Note: the PDK is modified. The flow below ran on ASAP7 with modified .lib files, in which the cells' delays, pin capacitances and power were randomly rescaled. The results are therefore not those of the original ASAP7. The other PDK files (.lef, .gds, wire RC) are unchanged.

File: config.mk
export PLATFORM = asap7
export DESIGN_NAME = joypad_poll_ctrl
export DESIGN_NICKNAME = d
export VERILOG_FILES = /design/src/rtl/joypad_poll_ctrl.sv
export SDC_FILE = /design/constraint.sdc
export NUM_CORES = 1
export LEC_CHECK = 0
export BUFFER_PORTS_ARGS = -buffer_cell BUFx2_ASAP7_75t_R
export CORE_UTILIZATION = 49
export CORNER = WC
export DETAILED_ROUTE_END_ITERATION = 8
export HOLD_SLACK_MARGIN = 15.0
export PLACE_DENSITY_LB_ADDON = 0.2
export SKIP_CTS_REPAIR_TIMING = 1
export SLEW_MARGIN = 40
export SYNTH_ARGS = -nofsm -noshare
export SYNTH_HDL_FRONTEND = slang
export SYNTH_SLANG_ARGS = --single-unit
export WC_NLDM_LIB_FILES = /design/modified/asap7sc7p5t_AO_RVT_SS_nldm_211120.lib /design/modified/asap7sc7p5t_INVBUF_RVT_SS_nldm_220122.lib /design/modified/asap7sc7p5t_OA_RVT_SS_nldm_211120.lib /design/modified/asap7sc7p5t_SIMPLE_RVT_SS_nldm_211120.lib /design/modified/asap7sc7p5t_SEQ_RVT_SS_nldm_220123.lib
File: constraint.sdc
# times in ps, capacitances in fF
create_clock -name clk -period 1359 [get_ports clk]
set_clock_uncertainty 10 [all_clocks]
set_input_delay 271.8 -clock clk [delete_from_list [all_inputs] [get_ports clk]]
set_output_delay 271.8 -clock clk [all_outputs]
set_load 2 [all_outputs]
File: src/rtl/joypad_poll_ctrl.sv
// NES controller poll sequencer: latch, seven pad clocks, eight samples.
// Produces a parallel button byte (1 = pressed) once per poll.
`timescale 1ns/1ps
module joypad_poll_ctrl #(
   parameter int CLK_DIV = 6
) (
   input  logic       clk,
   input  logic       rst_n,
   input  logic       start,
   input  logic       pad_data_n,
   output logic       pad_latch,
   output logic       pad_clk_n,
   output logic       busy,
   output logic [7:0] btn,
   output logic       btn_vld
);

   typedef enum logic [2:0] {
      IDLE,
      LATCH,
      WAIT0,
      CLK_LO,
      CLK_HI,
      DONE
   } state_t;

   localparam logic [7:0] CNT_LOAD = 8'(CLK_DIV - 1);

   state_t     state;
   state_t     state_nxt;
   logic [7:0] cnt;
   logic [2:0] idx;
   logic [7:0] shift;
   logic [1:0] sync;
   logic       last;
   logic       bit_s;
   logic       latch_nxt;
   logic       clk_n_nxt;
   logic       busy_nxt;
   logic       vld_nxt;

   assign last  = (cnt == 8'd0);
   assign bit_s = ~sync[1];

   // State register and registered pad/handshake outputs
   always_ff @(posedge clk or negedge rst_n) begin
      if (!rst_n) begin
         state     <= IDLE;
         pad_latch <= 1'b0;
         pad_clk_n <= 1'b1;
         busy      <= 1'b0;
         btn_vld   <= 1'b0;
      end else begin
         state     <= state_nxt;
         pad_latch <= latch_nxt;
         pad_clk_n <= clk_n_nxt;
         busy      <= busy_nxt;
         btn_vld   <= vld_nxt;
      end
   end

   // Next-state: every timed phase lasts until the down-counter hits zero
   always_comb begin
      state_nxt = state;
      unique case (state)
         IDLE:   if (start) state_nxt = LATCH;
         LATCH:  if (last) state_nxt = WAIT0;
         WAIT0:  if (last) state_nxt = CLK_LO;
         CLK_LO: if (last) state_nxt = CLK_HI;
         CLK_HI: if (last) state_nxt = (idx == 3'd7) ? DONE : CLK_LO;
         DONE:   state_nxt = start ? LATCH : IDLE;
         default: state_nxt = IDLE;
      endcase
   end

   // Outputs are decoded from the next state so they align with state entry
   always_comb begin
      latch_nxt = (state_nxt == LATCH);
      clk_n_nxt = (state_nxt != CLK_LO);
      busy_nxt  = (state_nxt != IDLE);
      vld_nxt   = (state_nxt == DONE);
   end

   // Two-flop synchronizer; idles released (high) out of reset
   always_ff @(posedge clk or negedge rst_n) begin
      if (!rst_n) sync <= 2'b11;
      else        sync <= {sync[0], pad_data_n};
   end

   // Phase timer reloads on every state change
   always_ff @(posedge clk or negedge rst_n) begin
      if (!rst_n) begin
         cnt <= 8'd0;
      end else if (state_nxt != state) begin
         cnt <= CNT_LOAD;
      end else if (!last) begin
         cnt <= cnt - 8'd1;
      end
   end

   // Bit capture at the end of WAIT0 and each CLK_HI phase
   always_ff @(posedge clk or negedge rst_n) begin
      if (!rst_n) begin
         shift <= 8'h00;
         idx   <= 3'd0;
      end else if (state == WAIT0 && last) begin
         shift[0] <= bit_s;
         idx      <= 3'd1;
      end else if (state == CLK_HI && last) begin
         shift[idx] <= bit_s;
         if (idx != 3'd7) idx <= idx + 3'd1;
      end
   end

   // Result byte publishes with bit 7 folded in so it is valid during DONE
   always_ff @(posedge clk or negedge rst_n) begin
      if (!rst_n) begin
         btn <= 8'h00;
      end else if (state == CLK_HI && last && idx == 3'd7) begin
         btn <= {bit_s, shift[6:0]};
      end
   end

endmodule
File: asap7_excerpts/config.mk
# Some lines of asap7/config.mk
# The design's config.mk overrides what is set with ?=.
export DONT_USE_CELLS          = *x1p*_ASAP7* *xp*_ASAP7*
export DONT_USE_CELLS          += SDF* ICG*
export PLACE_DENSITY ?= 0.60
export MIN_ROUTING_LAYER       ?= M2
export MIN_CLK_ROUTING_LAYER   ?= M4
export MAX_ROUTING_LAYER       ?= M7
File: asap7_excerpts/tech.lef
# Some lines of asap7/lef/asap7_tech_1x_201209.lef
LAYER M1
  TYPE ROUTING ;
  DIRECTION VERTICAL ;
  PITCH 0.036 ;
  WIDTH 0.018 ;
END M1
LAYER M2
  TYPE ROUTING ;
  DIRECTION HORIZONTAL ;
  WIDTH 0.018 ;
  PITCH 0.045 0.036 ;
END M2
LAYER M3
  TYPE ROUTING ;
  DIRECTION VERTICAL ;
  PITCH 0.036 ;
  WIDTH 0.018 ;
END M3
LAYER M4
  TYPE ROUTING ;
  DIRECTION HORIZONTAL ;
  PITCH 0.048 ;
  WIDTH 0.024 ;
END M4
LAYER M5
  TYPE ROUTING ;
  DIRECTION VERTICAL ;
  PITCH 0.048 ;
  WIDTH 0.024 ;
END M5
LAYER M6
  TYPE ROUTING ;
  DIRECTION HORIZONTAL ;
  PITCH 0.064 ;
  WIDTH 0.032 ;
END M6
LAYER M7
  TYPE ROUTING ;
  DIRECTION VERTICAL ;
  PITCH 0.064 ;
  WIDTH 0.032 ;
  TYPE ROUTING ;
  DIRECTION VERTICAL ;
END M7
# Some lines of asap7/lef/asap7sc7p5t_28_R_1x_220121a.lef
SITE asap7sc7p5t
  CLASS CORE ;
  SIZE 0.054 BY 0.270 ;
END asap7sc7p5t
File: asap7_excerpts/setRC.tcl
# Some lines of asap7/setRC.tcl
# kohm/um and fF/um, for estimates until the routed wires are extracted.
set_layer_rc -layer M2 -resistance 4.62311E-02 -capacitance 1.84542E-01
set_layer_rc -layer M3 -resistance 3.63251E-02 -capacitance 1.53955E-01
set_layer_rc -layer M4 -resistance 2.03083E-02 -capacitance 1.89434E-01
set_layer_rc -layer M5 -resistance 1.93005E-02 -capacitance 1.71593E-01
set_layer_rc -layer M6 -resistance 1.18619E-02 -capacitance 1.76146E-01
set_layer_rc -layer M7 -resistance 1.25311E-02 -capacitance 1.47030E-01
set_wire_rc -signal -resistance 3.23151E-02 -capacitance 1.73323E-01
set_wire_rc -clock -resistance 5.13971E-02 -capacitance 1.44549E-01
File: asap7_excerpts/modified/cells.lib
/* modified .lib (not the original values) */
/* An excerpt, not the whole library; the values are the modified ones that the flow read. Cells:
   for some kinds of gate, the type with the most instances after synthesis of run 1. Some cells of
   the worst setup path after synthesis of run 1 are included. Delay tables are given for some arcs
   of that path, cut to the rows and columns near its slews and loads. Of an arc's conditions, only
   those that set its delay on the path are kept. The other tables are samples, cut to their first
   index points. Units and nominal conditions, the same in each file, are given once. Other cells,
   attributes and tables are omitted. */
/* /design/modified/asap7sc7p5t_AO_RVT_SS_nldm_211120.lib (modified) */
library (asap7sc7p5t_AO_RVT_SS_nldm_211120) {
  delay_model : table_lookup;
  capacitive_load_unit (1,ff);
  leakage_power_unit : "1pW";
  time_unit : "1ps";
  voltage_unit : "1V";
  input_threshold_pct_fall : 50;
  input_threshold_pct_rise : 50;
  nom_voltage : 0.63;
  output_threshold_pct_fall : 50;
  output_threshold_pct_rise : 50;
  slew_lower_threshold_pct_fall : 10;
  slew_lower_threshold_pct_rise : 10;
  slew_upper_threshold_pct_fall : 90;
  slew_upper_threshold_pct_rise : 90;
  lu_table_template (delay_template_7x7_x1) {
    variable_1 : input_net_transition;
    variable_2 : total_output_net_capacitance;
  }
  power_lut_template (power_template_7x7_x1) {
    variable_1 : input_transition_time;
    variable_2 : total_output_net_capacitance;
  }
  cell (AO211x2_ASAP7_75t_R) {
    area : 0.23328;
    pin (Y) {
      direction : output;
      function : "(A1 * A2) + (B) + (C)";
      timing () {
        related_pin : "B";
        timing_sense : positive_unate;
        timing_type : combinational;
        when : "(A1 * !A2 * !C)";
        cell_rise (delay_template_7x7_x1) {
          index_1 ("10, 20, 40, 80");
          index_2 ("1.44, 2.88, 5.76");
          values ( \
            "36.8481, 43.1196, 54.0687", \
            "40.6798, 46.9389, 57.8829", \
            "48.9341, 55.1689, 66.0988", \
            "63.1125, 69.5395, 80.5863" \
          );
        }
      }
    }
    pin (A1) {
      direction : input;
      capacitance : 0.826673;
    }
    pin (A2) {
      direction : input;
      capacitance : 0.778098;
    }
    pin (B) {
      direction : input;
      capacitance : 0.752642;
    }
    pin (C) {
      direction : input;
      capacitance : 0.791574;
    }
  }
  cell (AO21x1_ASAP7_75t_R) {
    area : 0.08748;
    leakage_power () {
      value : 2058.29;
    }
    pin (Y) {
      direction : output;
      function : "(A1 * A2) + (B)";
      internal_power () {
        related_pin : "B";
        when : "(!A1 * !A2)";
        rise_power (power_template_7x7_x1) {
          index_1 ("5, 10");
          index_2 ("0.72, 1.44, 2.88");
          values ( \
            "0.0561458, 0.0579877, 0.0593953", \
            "0.0545195, 0.0564326, 0.0579732" \
          );
        }
      }
    }
    pin (A1) {
      direction : input;
      capacitance : 0.504216;
    }
    pin (A2) {
      direction : input;
      capacitance : 0.517687;
    }
    pin (B) {
      direction : input;
      capacitance : 0.518558;
    }
  }
}
/* /design/modified/asap7sc7p5t_INVBUF_RVT_SS_nldm_220122.lib (modified) */
library (asap7sc7p5t_INVBUF_RVT_SS_nldm_211120) {
  lu_table_template (delay_template_7x7_x1) {
    variable_1 : input_net_transition;
    variable_2 : total_output_net_capacitance;
  }
  power_lut_template (power_template_7x7_x1) {
    variable_1 : input_transition_time;
    variable_2 : total_output_net_capacitance;
  }
  cell (BUFx2_ASAP7_75t_R) {
    area : 0.0729;
    leakage_power () {
      value : 2564.82;
    }
    pin (Y) {
      direction : output;
      function : "A";
      timing () {
        related_pin : "A";
        timing_sense : positive_unate;
        timing_type : combinational;
        cell_rise (delay_template_7x7_x1) {
          index_1 ("5, 10");
          index_2 ("1.44, 2.88");
          values ( \
            "29.5326, 35.9428", \
            "31.8281, 38.267" \
          );
        }
      }
    }
    pin (A) {
      direction : input;
      capacitance : 0.511565;
    }
  }
  cell (INVx1_ASAP7_75t_R) {
    area : 0.04374;
    leakage_power () {
      value : 891.019;
    }
    pin (Y) {
      direction : output;
      function : "!A";
      timing () {
        related_pin : "A";
        timing_sense : negative_unate;
        timing_type : combinational;
        cell_rise (delay_template_7x7_x1) {
          index_1 ("5, 10");
          index_2 ("0.72, 1.44");
          values ( \
            "9.04179, 13.3072", \
            "10.652, 14.9468" \
          );
        }
      }
      internal_power () {
        related_pin : "A";
        rise_power (power_template_7x7_x1) {
          index_1 ("5, 10");
          index_2 ("0.72, 1.44");
          values ( \
            "0.0565683, 0.0574415", \
            "0.0549512, 0.0561959" \
          );
        }
      }
    }
    pin (A) {
      direction : input;
      capacitance : 0.584554;
    }
  }
}
/* /design/modified/asap7sc7p5t_OA_RVT_SS_nldm_211120.lib (modified) */
library (asap7sc7p5t_OA_RVT_SS_nldm_211120) {
  lu_table_template (delay_template_7x7_x1) {
    variable_1 : input_net_transition;
    variable_2 : total_output_net_capacitance;
  }
  cell (OA211x2_ASAP7_75t_R) {
    area : 0.11664;
    pin (Y) {
      direction : output;
      function : "(A1 * B * C) + (A2 * B * C)";
      timing () {
        related_pin : "B";
        timing_sense : positive_unate;
        timing_type : combinational;
        when : "(A1 * !A2 * C)";
        cell_rise (delay_template_7x7_x1) {
          index_1 ("40, 80");
          index_2 ("1.44, 2.88");
          values ( \
            "53.8551, 61.1303", \
            "63.7717, 71.1456" \
          );
        }
      }
    }
    pin (A1) {
      direction : input;
      capacitance : 0.493245;
    }
    pin (A2) {
      direction : input;
      capacitance : 0.524729;
    }
    pin (B) {
      direction : input;
      capacitance : 0.397787;
    }
    pin (C) {
      direction : input;
      capacitance : 0.40892;
    }
  }
  cell (OA21x2_ASAP7_75t_R) {
    area : 0.10206;
    leakage_power () {
      value : 3194.47;
    }
    pin (Y) {
      direction : output;
      function : "(A1 * B) + (A2 * B)";
    }
    pin (A1) {
      direction : input;
      capacitance : 0.559175;
    }
    pin (A2) {
      direction : input;
      capacitance : 0.591787;
    }
    pin (B) {
      direction : input;
      capacitance : 0.579453;
    }
  }
}
/* /design/modified/asap7sc7p5t_SIMPLE_RVT_SS_nldm_211120.lib (modified) */
library (asap7sc7p5t_SIMPLE_RVT_SS_nldm_211120) {
  lu_table_template (delay_template_7x7_x1) {
    variable_1 : input_net_transition;
    variable_2 : total_output_net_capacitance;
  }
  cell (AND2x2_ASAP7_75t_R) {
    area : 0.08748;
    leakage_power () {
      value : 3252.18;
    }
    pin (Y) {
      direction : output;
      function : "(A * B)";
    }
    pin (A) {
      direction : input;
      capacitance : 0.478821;
    }
    pin (B) {
      direction : input;
      capacitance : 0.524715;
    }
  }
  cell (AND3x1_ASAP7_75t_R) {
    area : 0.08748;
    pin (Y) {
      direction : output;
      function : "(A * B * C)";
      timing () {
        related_pin : "B";
        timing_sense : positive_unate;
        timing_type : combinational;
        cell_rise (delay_template_7x7_x1) {
          index_1 ("5, 10, 20");
          index_2 ("1.44, 2.88");
          values ( \
            "33.2338, 41.8501", \
            "34.2977, 42.904", \
            "36.3183, 44.9324" \
          );
        }
      }
    }
    pin (A) {
      direction : input;
      capacitance : 0.587075;
    }
    pin (B) {
      direction : input;
      capacitance : 0.546912;
    }
    pin (C) {
      direction : input;
      capacitance : 0.546067;
    }
  }
  cell (NAND2x1_ASAP7_75t_R) {
    area : 0.08748;
    leakage_power () {
      value : 1081.09;
    }
    pin (Y) {
      direction : output;
      function : "(!A) + (!B)";
      timing () {
        related_pin : "A";
        timing_sense : negative_unate;
        timing_type : combinational;
        cell_rise (delay_template_7x7_x1) {
          index_1 ("5, 10");
          index_2 ("0.72, 1.44");
          values ( \
            "20.0779, 26.4444", \
            "22.2834, 28.7045" \
          );
        }
      }
    }
    pin (A) {
      direction : input;
      capacitance : 0.91565;
    }
    pin (B) {
      direction : input;
      capacitance : 0.9152;
    }
  }
  cell (NOR2x1_ASAP7_75t_R) {
    area : 0.08748;
    leakage_power () {
      value : 2326.35;
    }
    pin (Y) {
      direction : output;
      function : "(!A * !B)";
      timing () {
        related_pin : "A";
        timing_sense : negative_unate;
        timing_type : combinational;
        cell_rise (delay_template_7x7_x1) {
          index_1 ("5, 10");
          index_2 ("0.72, 1.44");
          values ( \
            "17.0125, 22.6857", \
            "19.0037, 24.7189" \
          );
        }
      }
    }
    pin (A) {
      direction : input;
      capacitance : 1.05303;
    }
    pin (B) {
      direction : input;
      capacitance : 1.07033;
    }
  }
  cell (OR5x1_ASAP7_75t_R) {
    area : 0.11664;
    leakage_power () {
      value : 1492.76;
    }
    pin (Y) {
      direction : output;
      function : "(A) + (B) + (C) + (D) + (E)";
      timing () {
        related_pin : "A";
        timing_sense : positive_unate;
        timing_type : combinational;
        cell_rise (delay_template_7x7_x1) {
          index_1 ("5, 10, 20");
          index_2 ("0.72, 1.44");
          values ( \
            "22.3192, 27.1057", \
            "24.0086, 28.7996", \
            "27.5629, 32.3301" \
          );
        }
      }
    }
    pin (A) {
      direction : input;
      capacitance : 0.429922;
    }
    pin (B) {
      direction : input;
      capacitance : 0.386918;
    }
    pin (C) {
      direction : input;
      capacitance : 0.385543;
    }
    pin (D) {
      direction : input;
      capacitance : 0.386682;
    }
    pin (E) {
      direction : input;
      capacitance : 0.419786;
    }
  }
  cell (TIEHIx1_ASAP7_75t_R) {
    area : 0.04374;
    leakage_power () {
      value : 1.25266;
    }
    pin (H) {
      direction : output;
      function : "1";
    }
  }
  cell (XNOR2x2_ASAP7_75t_R) {
    area : 0.16038;
    leakage_power () {
      value : 5182.34;
    }
    pin (Y) {
      direction : output;
      function : "(A * B) + (!A * !B)";
      timing () {
        related_pin : "A";
        timing_sense : positive_unate;
        timing_type : combinational;
        when : "B";
        cell_rise (delay_template_7x7_x1) {
          index_1 ("5, 10, 20");
          index_2 ("1.44, 2.88");
          values ( \
            "35.1262, 41.6088", \
            "36.584, 43.0688", \
            "39.4571, 45.9301" \
          );
        }
      }
    }
    pin (A) {
      direction : input;
      capacitance : 0.820994;
    }
    pin (B) {
      direction : input;
      capacitance : 0.7815;
    }
  }
}
/* /design/modified/asap7sc7p5t_SEQ_RVT_SS_nldm_220123.lib (modified) */
library (asap7sc7p5t_SEQ_RVT_SS_nldm_220123) {
  lu_table_template (delay_template_7x7) {
    variable_1 : input_net_transition;
    variable_2 : total_output_net_capacitance;
  }
  power_lut_template (passive_power_template_7x1) {
    variable_1 : input_transition_time;
  }
  cell (DFFASRHQNx1_ASAP7_75t_R) {
    area : 0.37908;
    leakage_power () {
      value : 6447.07;
    }
    pin (QN) {
      direction : output;
      function : "IQN";
      timing () {
        related_pin : "CLK";
        timing_sense : non_unate;
        timing_type : rising_edge;
        cell_rise (delay_template_7x7) {
          index_1 ("5, 10, 20");
          index_2 ("0.72, 1.44");
          values ( \
            "95.018, 105.263", \
            "97.3389, 107.602", \
            "102.024, 112.297" \
          );
        }
      }
    }
    pin (CLK) {
      direction : input;
      capacitance : 0.512099;
      internal_power () {
        when : "(!D * !RESETN * !SETN * !QN)";
        rise_power (passive_power_template_7x1) {
          index_1 ("5, 10, 20");
          values ( \
            "0.184673, 0.183306, 0.181139" \
          );
        }
      }
    }
    pin (D) {
      direction : input;
      capacitance : 0.622817;
    }
    pin (RESETN) {
      direction : input;
      capacitance : 0.830749;
    }
    pin (SETN) {
      direction : input;
      capacitance : 1.21116;
    }
    ff (IQN,IQNN) {
      clear : "!SETN";
      clocked_on : "CLK";
      next_state : "!D";
      preset : "!RESETN";
    }
  }
}
Results with the modified .lib:
* Yosys cells after proc, flatten, opt, wreduce, memory -nomap -nowiden
Cells that the tools add are included.
** Word-level totals
- Input bits :: 4
- Output and inout bits :: 12
- Register bits after elaboration :: 36
- Logic and storage cells :: 58
** Cells by class
- Bitwise logic cells :: 2
- Reduce and logical (&&, ||, !) cells :: 11
- Add/subtract/negate cells :: 2
- $lt $le $gt $ge :: 2
- Multiplexer cells :: 18
- Eq/ne operators :: 12
** Operator list (count)
- 2-to-1 mux 3 bit :: 9
- one-hot mux 3 bit (6 select lines) :: 1
- 2-to-1 mux 8 bit :: 2
- == test 3 bit (second input constant) :: 4
- bitwise mux 8 bit :: 1
- zero test 8 bit :: 1
- subtractor 8 x 1 -> 8 bit (second input constant) :: 1
- == test 3 x 1 -> 1 bit (second input constant) :: 2
- == test 3 x 2 -> 1 bit (second input constant) :: 2
- logical AND 1 bit :: 4
- less-than comparator 3 x 4 -> 1 bit (second input constant) :: 1
- 2-to-1 mux 1 bit :: 4
- AND reduction 2 bit :: 2
- nonzero test 2 bit :: 2
- adder 3 x 1 -> 3 bit (second input constant) :: 1
- demux 1 bit (select 3 bit) :: 1
- greater-or-equal comparator 3 x 1 -> 1 bit (second input constant) :: 1
- zero test 3 bit :: 1
- != test 3 x 2 -> 1 bit (second input constant) :: 1
- != test 3 bit :: 1
- != test 3 bit (second input constant) :: 1
- nonzero test 3 bit :: 1
- != test 2 x 1 -> 1 bit (second input constant) :: 1
- inverter 1 bit :: 2

* Depth between registers and ports, before layout
Gate-level depths: netlist of run 1.
- Depth in word-level cells :: 7
- Depth in mapped cells :: 7
- Depth with buffers taken out :: 4

* Least setup slack after synthesis of run 1
Ideal clock, no wire load.
- Kind :: input to register
- From :: input start
- To :: register cnt[4]
- Path buffers :: 0
- Data arrival time :: 431.2 ps
- Required time :: 1303.8 ps
- Library setup time :: 45.2 ps
- Stages :: 4
- Slack :: 872.6 ps
- Cells stage by stage :: INVx1 -> AND3x1 -> AO211x2 -> OA211x2
** Between the ends
- Word-level cells in the longest chain between the ends :: 4
- Elaborated cells between the ends (all ways) :: 6
- Classes of those cells :: eq/ne: 2; mux: 4
** RTL lines
- start: declaration :: line 9 : input logic start,
- 2-to-1 mux 1 bit or 2-to-1 mux 3 bit (tied branches) :: line 71, 66
- one-hot mux 3 bit (6 select lines) * :: line 65 : unique case (state)
- != test 3 bit * :: line 94 : end else if (state_nxt != state) begin
- != test 2 x 1 -> 1 bit (no source line) or 2-to-1 mux 8 bit (tied branches)
- end signal: assignment :: line 97 : cnt <= cnt - 8'd1;
- end: declaration :: line 31 : logic [7:0] cnt;
Every way passes the cells marked *; elsewhere a longest branch is shown, timed or not.
A chain may end at the register's enable or synchronous reset.

* Final worst setup path of run 1
- From :: register btn[5]
- To :: output btn[5]
** RTL lines
- start: declaration :: line 14 : output logic [7:0] btn,
- start signal: assignment :: line 120 : btn <= {bit_s, shift[6:0]};
No word-level cell between the ends.

* Cells and area after synthesis of run 1, for the excerpt's cell types
** Cells by type
- DFFASRHQNx1 :: count 35, area 13.268 sq um
- INVx1 :: count 33, area 1.443 sq um
- AO21x1 :: count 16, area 1.400 sq um
- AND2x2 :: count 13, area 1.137 sq um
- AND3x1 :: count 10, area 0.875 sq um
- OA21x2 :: count 9, area 0.919 sq um
- BUFx2 :: count 7, area 0.510 sq um
- NOR2x1 :: count 5, area 0.437 sq um
- OA211x2 :: count 4, area 0.467 sq um
- OR5x1 :: count 4, area 0.467 sq um
- NAND2x1 :: count 4, area 0.350 sq um
- XNOR2x2 :: count 2, area 0.321 sq um
- AO211x2 :: count 1, area 0.233 sq um
- TIEHIx1 :: count 1, area 0.044 sq um
- other types (18) :: count 44, area 5.468 sq um
- total :: count 188, area 27.338 sq um

* Cell delays on the worst setup path before layout of run 1
Ideal clock, no wire load.
** Launch
- Kind :: input to register
- Arrival at the input port :: 271.8 ps
** Arcs
- INVx1 :: arc A to Y, edges fall to rise, input transition 0.0 ps, output load 1.05 fF, arc delay 9.4 ps, output arrival 281.2 ps
- AND3x1 :: arc B to Y, edges rise to rise, input transition 16.7 ps, output load 1.79 fF, arc delay 37.7 ps, output arrival 318.9 ps
- AO211x2 :: arc B to Y, edges rise to rise, input transition 29.4 ps, output load 5.25 fF, arc delay 59.8 ps, output arrival 378.7 ps
- OA211x2 :: arc B to Y, edges rise to rise, input transition 51.1 ps, output load 0.62 fF, arc delay 52.5 ps, output arrival 431.2 ps
** At the end point
- Data arrival time :: 431.2 ps
- Required time :: 1303.8 ps
- Slack :: 872.6 ps

Results with the modified .lib:
==> out/qor.yml, run 1 <==
sta:
  rsz0062_at_grt: "false"
  max_slew.worst_pin.slew_ps: 137
  slew_headroom_pct: 57.1
  hold_violations: 0
  fmax_ghz: 1.71
  slew_violations: 0
  whs_ps: 71.0
  period_needed_ps: 585
  fin_ws_ps: 774
  final.period_utilization_pct: 43.0
  setup_violations: 0
  final.setup.tns_ps: 0
synth:
  synth-simple-area-share_pct: 20.6
  yosys_warnings: 1
  synth_compound_area_share_pct: 19.1
  synth.distinct_cells: 32
  synth_seq_cells: 35
  syn_avg_cell_area_sq_um: 0.145
  synthXorXnorAreaFrac_pct: 1.17
  syn_inst: 188
  synth_comb_area_leader: "simple AND/OR/NAND/NOR gates"
  synth_area_sq_um: 27.3
  seq_area_frac_synth_pct: 48.5
  synthAdderAreaFrac_pct: 0
floorplan:
  chipHeight_um: 9.47
  start_util_pct: 50.7
  rows: 27
  io_pins: 16
  dieArea_sq_um: 89.7
  design.core.area_sq_um: 53.9
  die_w_um: 9.47
clock_network:
  insertion_delay_ps: 98
  clk_pin_slew_ps: 67
  cts_root_buf: "BUFx2"
  cts_tree: "done"
  cts_max_level: 2
  cts.sinks: 35
  cts_inserted_buffers: 5
  clock_path_buffers: 2
place:
  place_area_sq_um: 30.6
  place_ws_ps: 813
  hpwl_um: 311
  port_buffers: 15
  gp_congestion: 0.506
layout:
  fin_util_pct: 57.8
  syn_to_final_growth_pct: 14.0
  n_fill_cell: 295
  multiInputGateArea_sq_um: 11.2
  final_area_sq_um: 31.2
  num-nets-final: 240
  n_antenna_cell: 0
  drive_above_1_share_pct: 28.0
  seqCellArea_sq_um: 13.3
global_route:
  grt_pass1_vias: 1586
  grt_overflow: 0
  grt_max_degree: 16
  track_usage_pct: 6.23
  grt_pass1_wl_um: 711
detailed_routing:
  ant_nets: 0
  vias: 1798
  wl_um: 422
  viasPerCell: 6.20
  wl_per_cell_um: 1.46
  drt_iter0_drc: 22
  drc: 0
  first_pass_iters: 3
setup_path:
  crit_start: "btn[5]$_DFFE_PN0P_"
  cp.required_ps: 1077
  r2r-start: "cnt[4]$_DFFE_PN0P_"
  critical_path.cell_chain: "INVx1, BUFx2"
  path_class: "reg -> out"
  start_kind: "flop"
  slowest_stage: "DFFASRHQNx1"
  cp-end-kind: "output pin"
  arrival_ps: 303
  worst-path-max-fanout: 2
  critical_path.max_stage_delay_ps: 143
outcome:
  status: "completed"
job:
  maxCapViolCount: 0
power_and_ir_drop:
  ir_drop_v: 0.000545
  leakagePower_nw: 444
  p_per_area_nw_per_um2: 1940
hold_path:
  min_path_type: "reg -> reg"
  hp-start: "sync[0]$_DFF_PN1_"
-- critical path: cells and delay by family (launching register included) --
family | cells | cell delay [ps]
buf+inv | 2 | 61
flops | 1 | 143
-- report_power, final --
group	total [mW]	internal, mW	switching, mW
Combinational	0.0250	0.0103	0.0144
Clock	0.0124	0.00406	0.00830
Sequential	0.0230	0.0187	0.00416
-- cell families (layout without fill, tap and decap cells) --
logic type / after synthesis / in the layout
xor gates and xnor gates: 2 / 2
and+or+nand+nor: 56 / 56
DFF: 35 / 35
buffers and inverters: 46 / 60
AOI/OAI and AO/OA: 48 / 48
other: 1 / 35
-- Yosys cell counts --
master | instances | area [sq um]
NOR2x1 | 5 | 0.437
BUFx6f | 2 | 0.292
AND5x2 | 1 | 0.292
AO211x2 | 1 | 0.233
NOR3x1 | 1 | 0.160
OR3x1 | 3 | 0.262
OA211x2 | 4 | 0.467
AO21x2 | 3 | 0.306
AOI211x1 | 2 | 0.350
NAND2x2 | 1 | 0.146
AO21x1 | 16 | 1.40
OR5x1 | 4 | 0.467
OAI21x1 | 2 | 0.233
TIEHIx1 | 1 | 0.0437
OR2x2 | 2 | 0.175
AOI21x1 | 8 | 0.933
AOI22x1 | 1 | 0.146
AND3x1 | 10 | 0.875
BUFx3 | 2 | 0.175
XNOR2x2 | 2 | 0.321
AND4x2 | 3 | 0.350
NAND2x1 | 4 | 0.350
OA21x2 | 9 | 0.919
BUFx8 | 1 | 0.175
DFFASRHQNx1 | 35 | 13.3
BUFx12f | 1 | 0.262
AO32x1 | 2 | 0.233
BUFx2 | 7 | 0.510
INVx1 | 33 | 1.44
AND4x1 | 5 | 0.510
AND5x1 | 4 | 0.467
AND2x2 | 13 | 1.14
-- area by class of cell --
class	count	share of cell area (%)
clock buffer	6	1.54
clock inverter	1	0.234
inverter	33	4.63
multi-input combinational	106	35.8
sequential	35	42.6
tap	54	5.05
tie	35	4.91
timing repair buffer	20	5.24
-- registers in the layout, summed over array words and instances, names as in the netlist --
register,flops
btn,8
cnt,8
shift,7
idx,3
state,3
sync,2
btn_vld,1
busy,1
pad_clk_n,1
pad_latch,1
-- final timing paths --
path | end | slack [ps] | depth (start not counted)
max in group asynchronous | pad_clk_n$_DFF_PN1_ | 924 | 4
max | btn[5] | 774 | 2
min in group asynchronous | idx[1]$_DFFE_PN0P_ | 158 | 1
min reg2reg | sync[1]$_DFF_PN1_ | 71 | 1
max reg2reg | btn[0]$_DFFE_PN0P_ | 843 | 4
min | sync[1]$_DFF_PN1_ | 71 | 1
-- placed cells by master, fill, tap and decap left out, drive strengths merged, types with 3 or more instances in the layout --
master      n
DFFASRHQN  35
TIEHI      35
INV        34
BUF        26
AO21       19
AND2       13
AND3       10
OA21        9
AOI21       8
AND4        8
NOR2        5
AND5        5
NAND2       5
OA211       4
OR5         4
OR3         3
-- per-layer routing --
layer  up-vias  global-route usage, %  wire [um]
M7           -                      0          0
M5           0                   2.17         11
M1         693                      -          -
M2        1003                   14.8        178
M6           0                      0          0
M4          13                   2.64         39
M3          89                   11.2        193
-- through the flow --
stage / power (mW) / instances
4_1_cts: 0.0605 / 290
3_5_place_dp: 0.0483 / 283
2_1_floorplan: 0.0459 / 222
3_3_place_gp: 0.0481 / 279
5_1_grt: 0.0629 / 290
6_report: 0.0603 / 290
Note: power is estimated with default switching activity, not from simulation.
==> run 2, diff against run 1 <==
==> constraint.sdc (replaced) <==
# times in ps, capacitances in fF
create_clock -name clk -period 570 [get_ports clk]
set_clock_uncertainty 10 [all_clocks]
set_input_delay 114 -clock clk [delete_from_list [all_inputs] [get_ports clk]]
set_output_delay 114 -clock clk [all_outputs]
set_load 2 [all_outputs]
Results with the modified .lib:
==> run 2 against run 1 <==
Clock power increased to 2.6 times the previous value. First-iteration DRC count rose by 14%. Sequential share of layout area fell by 0.12 points. Worst setup slack got worse by 710 ps. Count of clock-buffer cells in the layout fell by 1. Largest power group unchanged. Highest routed layer unchanged.
==> out/qor.yml, run 2 (synthesis gave the netlist of run 1 again) <==
outcome:
  status: "completed"
setup_path:
  critical_path.cell_chain: "AND4x2, NAND2x2, AO211x2, OA211x2"
  worst-path-max-fanout: 15  # +13
  crit_start: "cnt[0]$_DFFE_PN0P_"
  path_class: "reg -> reg"
  r2r-start: "cnt[0]$_DFFE_PN0P_"
  arrival_ps: 565  # +262 ps
  start_kind: "flop"
  critical_path.max_stage_delay_ps: 166  # +23 ps
  cp.required_ps: 631  # -446 ps
  cp-end-kind: "flop"
  slowest_stage: "DFFASRHQNx1"
floorplan:
  io_pins: 16  # unchanged
  die_w_um: 9.47  # unchanged
  design.core.area_sq_um: 53.9  # unchanged
  dieArea_sq_um: 89.7  # unchanged
  chipHeight_um: 9.47  # unchanged
  start_util_pct: 50.7  # unchanged
  rows: 27  # unchanged
global_route:
  grt_pass1_wl_um: 716  # +0.70%
  grt_overflow: 0  # unchanged
  track_usage_pct: 6.35  # +0.12 points
  grt_pass1_vias: 1598  # +0.76%
  grt_max_degree: 24  # +8
job:
  maxCapViolCount: 0  # unchanged
layout:
  seqCellArea_sq_um: 13.3  # unchanged
  n_antenna_cell: 0  # unchanged
  syn_to_final_growth_pct: 14.3
  drive_above_1_share_pct: 28.9  # +0.90 points
  reg_top3: "btn (8), cnt (8), shift (7)"
  multiInputGateArea_sq_um: 11.2  # unchanged
  layout.cells.most_common_list: "35 x DFFASRHQNx1, 35 x TIEHIx1, 33 x INVx1"
  n_fill_cell: 284  # -3.7%
  num-nets-final: 242  # +0.83%
sta:
  slew_violations: 0  # unchanged
  max_slew.worst_pin.slew_ps: 152  # +14.9 ps
  final.period_utilization_pct: 88.3
  period_needed_ps: 504
  rsz0062_at_grt: "false"
  fmax_ghz: 1.99
  hold_violations: 0  # unchanged
  final.setup.tns_ps: 0  # unchanged
  slew_headroom_pct: 52.4  # -4.6 points
  setup_violations: 0  # unchanged
  whs_ps: 20.0  # -51.0 ps
clock_network:
  cts_max_level: 2  # unchanged
  cts_root_buf: "BUFx2"
  cts.sinks: 35  # unchanged
  clock_path_buffers: 2  # unchanged
  insertion_delay_ps: 104  # +5 ps
  cts_inserted_buffers: 5  # unchanged
  clk_pin_slew_ps: 76  # +9 ps
  cts_tree: "done"
power_and_ir_drop:
  total_power_mw: 0.146  # +140%
  p_per_area_nw_per_um2: 4660  # +140%
  p_seq_share_pct: 37.3  # -0.8 points
  pwr-share-clk_pct: 21.8  # +1.3 points
  p_sw_mw: 0.0673  # +150%
  netSwitchingFraction_pct: 46.3  # +1.8 points
  leakagePower_nw: 442  # -0.59%
  ir_drop_v: 0.00113  # +110%
  p_comb_share_pct: 41.0  # -0.4 points
  internal_power_mw: 0.0778  # +140%
place:
  hpwl_um: 306  # -1.5%
  port_buffers: 15  # unchanged
  gp_congestion: 0.540  # +6.8%
hold_path:
  min_path_type: "in -> async"
detailed_routing:
  drc: 0  # unchanged
  drt_iter0_drc: 25  # +14%
  wl_per_cell_um: 1.44  # -1.0%
  viasPerCell: 5.97  # -3.7%
  wl_um: 422  # unchanged
  first_pass_iters: 2  # -1
  ant_nets: 0  # unchanged
  vias: 1749  # -2.7%
run 2: cell count changes in the layout (fill, tap and decap cells not counted), sizes merged:
cell / change
INV: +2
BUF: +1
run 2: per-stage QoR:
step	area, sq um	instances	setup WS [ps]	utilization [%]
final	31.3	293	66.5	58.0
after global routing	31.3	293	49.7	58.0
after floorplan	28.8	222	112	-
after CTS	31.0	290	70.3	57.6
after global placement	30.4	282	93.0	56.3
after detailed placement	30.4	282	84.8	56.4
run 2: layout make-up:
cell class	instances	area share [%]
clock buffer	5	1.17
clock inverter	3	0.886
inverter	33	4.62
multi-input combinational	106	35.7
sequential	35	42.4
tap	54	5.04
tie	35	4.90
timing repair buffer	22	5.22
run 2: worst paths after layout:
kind / to / slack [ps] / cells after the start
max: cnt[4]$_DFFE_PN0P_ / 66 / 4
min: btn[3]$_DFFE_PN0P_ / 20 / 2
max reg2reg: cnt[4]$_DFFE_PN0P_ / 66 / 4
min reg2reg: sync[1]$_DFF_PN1_ / 71 / 1
max in group asynchronous: cnt[7]$_DFFE_PN0P_ / 376 / 3
min in group clk: sync[0]$_DFF_PN1_ / 45 / 3
run 2: worst max-delay path, delay by kind of cell, from the launching register on:
kind,cells,cell delay (ps)
flops,1,166
compound gates,2,154
simple gates,2,139
run 2: layer usage:
metal	wire, um	part of all wire, %	vias to the layer above	global-route usage (%)
M1	-	-	698	-
M6	0	0	0	0
M3	198	47	63	11.7
M7	0	0	-	0
M2	178	42	976	14.7
M4	32	7.6	12	2.45
M5	12	2.8	0	2.46
run 2: power groups by stage:
stage          sequential [mW]  combinational, mW  clock [mW]
6_report                0.0542             0.0596      0.0317
5_1_grt                 0.0552             0.0627      0.0342
4_1_cts                 0.0542             0.0594      0.0322
3_5_place_dp            0.0554             0.0591           0
3_3_place_gp            0.0551             0.0590           0
2_1_floorplan           0.0511             0.0576           0
==> run 3, diff against run 2 <==
--- a/config.mk
+++ b/config.mk
@@ -6,11 +6,14 @@
 export NUM_CORES = 1
 export LEC_CHECK = 0
 export BUFFER_PORTS_ARGS = -buffer_cell BUFx2_ASAP7_75t_R
-export CORE_UTILIZATION = 49
+export CELL_PAD_IN_SITES_DETAIL_PLACEMENT = 0
+export CELL_PAD_IN_SITES_GLOBAL_PLACEMENT = 1
+export CORE_UTILIZATION = 48
 export CORNER = WC
 export DETAILED_ROUTE_END_ITERATION = 8
 export HOLD_SLACK_MARGIN = 15.0
 export PLACE_DENSITY_LB_ADDON = 0.2
+export SETUP_SLACK_MARGIN = 5.0
 export SKIP_CTS_REPAIR_TIMING = 1
 export SLEW_MARGIN = 40
 export SYNTH_ARGS = -nofsm -noshare
Results with the modified .lib:
==> run 3 against run 2 <==
Worst hold slack better by 7.5 ps. Critical path depth unchanged. Design area fell by 0.47%. Critical path type unchanged. Largest cell class unchanged. Register-to-register slack improved by 4 ps. Sequential power hardly changed. Global-route usage increased by 0.36 points. Die area grew 1.6%. Core utilization down 1.1 points. Final cell count down 0.34%. Flip-flop and latch count is the same. Sequential share of layout area up 0.20 points.
==> out/qor.yml, run 3 (synthesis gave the netlist of run 1 again) <==
power_and_ir_drop:
  p_seq_share_pct: 38.1  # +0.8 points
  p_per_area_nw_per_um2: 4600  # -1.3%
  p_comb_share_pct: 42.0  # +1.0 points
  p_sw_mw: 0.0648  # -3.8%
  netSwitchingFraction_pct: 45.3  # -0.97 points
  leakagePower_nw: 438  # -0.91%
  pwr-share-clk_pct: 19.9  # -1.9 points
  internal_power_mw: 0.0778  # about the same
  ir_drop_v: 0.000992  # -12%
detailed_routing:
  first_pass_iters: 4  # +2
  wl_m4_um: 39  # +22%
  wl_per_cell_um: 1.51  # +5.1%
  vias: 1788  # +2.2%
  wl_m3_um: 238  # +20%
  ant_nets: 0  # unchanged
  wl_um: 442  # +4.7%
  viasPerCell: 6.12  # +2.6%
  drc: 0  # unchanged
  drt_iter0_drc: 82  # +230%
  m2_length_um: 153  # -14%
layout:
  num-nets-final: 242  # unchanged
  reg_top3: "btn (8), cnt (8), shift (7)"
  final_cells: 292  # -0.34%
  n_antenna_cell: 0  # unchanged
  layout.cells.most_common_list: "35 x DFFASRHQNx1, 35 x TIEHIx1, 33 x INVx1"
  n_fill_cell: 296  # +4.2%
  syn_to_final_growth_pct: 13.8
  drive_above_1_share_pct: 28.6  # -0.30 points
setup_path:
  critical_path.max_stage_delay_ps: 161  # -5 ps
  crit_buf_inv: 0  # unchanged
  cp.required_ps: 626  # -5 ps
  critical_path.cell_chain: "AND4x2, NAND2x2, AO211x2, OA211x2"
  worst-path-max-fanout: 15  # unchanged
  arrival_ps: 555  # -10 ps
  path_class: "reg -> reg"
  cpLargestDelayFamily: "flip-flops"
  cp-end-kind: "flop"
  slowest_stage: "DFFASRHQNx1"
  start_kind: "flop"
clock_network:
  cts_root_buf: "BUFx2"
  clk_pin_slew_ps: 62  # -15 ps
  cts_inserted_buffers: 5  # unchanged
  cts_tree: "done"
  clock_path_buffers: 2  # unchanged
  cts.sinks: 35  # unchanged
  insertion_delay_ps: 97  # -7 ps
  cts_max_level: 2  # unchanged
job:
  maxCapViolCount: 0  # unchanged
hold_path:
  min_path_type: "in -> reg"
sta:
  fmax_ghz: 2.00  # +0.89%
  final.setup.tns_ps: 0  # unchanged
  final.period_utilization_pct: 87.6  # -0.78 points
  slew_violations: 0  # unchanged
  max_slew.worst_pin.slew_ps: 154  # +1.40 ps
  slew_headroom_pct: 52.0  # -0.44 points
  rsz0062_at_grt: "false"
  period_needed_ps: 499  # -4.44 ps
  setup_violations: 0  # unchanged
  hold_violations: 0  # unchanged
floorplan:
  rows: 27  # unchanged
  start_util_pct: 50.0  # -0.73 points
  die_w_um: 9.55  # +0.81%
  io_pins: 16  # unchanged
  dieArea_sq_um: 91.1  # +1.6%
  design.core.area_sq_um: 54.7  # +1.5%
  chipHeight_um: 9.55  # +0.81%
global_route:
  track_usage_pct: 6.71  # +0.36 points
  grt_pass1_wl_um: 771  # +7.7%
  grt_pass1_vias: 1705  # +6.7%
  grt_max_degree: 17  # -29%
  grt_overflow: 0  # unchanged
place:
  place_inst: 283  # +0.35%
  gp_congestion: 0.546  # +0.98%
  port_buffers: 15  # unchanged
  hpwl_um: 334  # +9.1%
outcome:
  status: "completed"
## run 3: path summary, 6_finish.rpt
kind / slack, ps / start / depth (start not counted) / to
max in group asynchronous: 348 / rst_n / 3 / cnt[1]$_DFFE_PN0P_
min in group asynchronous: 34 / rst_n / 2 / btn[7]$_DFFE_PN0P_
max reg2reg: 71 / cnt[0]$_DFFE_PN0P_ / 4 / cnt[4]$_DFFE_PN0P_
min: 27 / pad_data_n / 2 / sync[0]$_DFF_PN1_
min reg2reg: 73 / sync[0]$_DFF_PN1_ / 1 / sync[1]$_DFF_PN1_
max: 71 / cnt[0]$_DFFE_PN0P_ / 4 / cnt[4]$_DFFE_PN0P_
## run 3: through the flow
| stage | utilization, % | total power, mW | setup WS (ps) | area [sq um] | hold slack [ps] |
|---|---|---|---|---|---|
| finish | 56.9 | 0.143 | 70.9 | 31.1 | 27.5 |
| global route | 56.9 | 0.150 | 51.0 | 31.1 | 16.5 |
| CTS | 56.6 | 0.144 | 71.7 | 31.0 | -10.0 |
| detailed placement | 55.6 | 0.115 | 81.7 | 30.4 | 75.8 |
| global placement | 55.6 | 0.114 | 90.8 | 30.4 | 73.7 |
| floorplan | - | 0.109 | 112 | 28.8 | 50.0 |
## run 3: layer usage
metal,track usage [%],vias to the layer above,part of all wire (%)
M7,0,-,0
M6,0,0,0
M5,2.06,0,2.5
M4,2.53,15,8.8
M3,14.5,84,54
M2,13.5,992,35
M1,-,697,-
## run 3: power groups by stage
stage	logic (mW)	registers [mW]	clock network (mW)
2_1_floorplan	0.0576	0.0511	0
3_3_place_gp	0.0589	0.0551	0
3_5_place_dp	0.0599	0.0555	0
4_1_cts	0.0601	0.0544	0.0292
5_1_grt	0.0642	0.0552	0.0308
6_report	0.0601	0.0545	0.0285
## run 3: worst register-to-register path, stage delays in order, from the launching register on
cell	delay [ps]
DFFASRHQNx1	161
AND4x2	60
NAND2x2	84
AO211x2	99
OA211x2	55
## run 3: area by class of cell
type | instances | area [sq um] | share of cell area, %
Clock inverter | 1 | 0.0875 | 0.281
Multi-Input combinational cell | 106 | 11.2 | 35.9
Tap cell | 54 | 1.57 | 5.06
Inverter | 33 | 1.44 | 4.64
Timing Repair Buffer | 22 | 1.60 | 5.15
Tie cell | 35 | 1.53 | 4.92
Clock buffer | 6 | 0.437 | 1.41
Sequential cell | 35 | 13.3 | 42.6
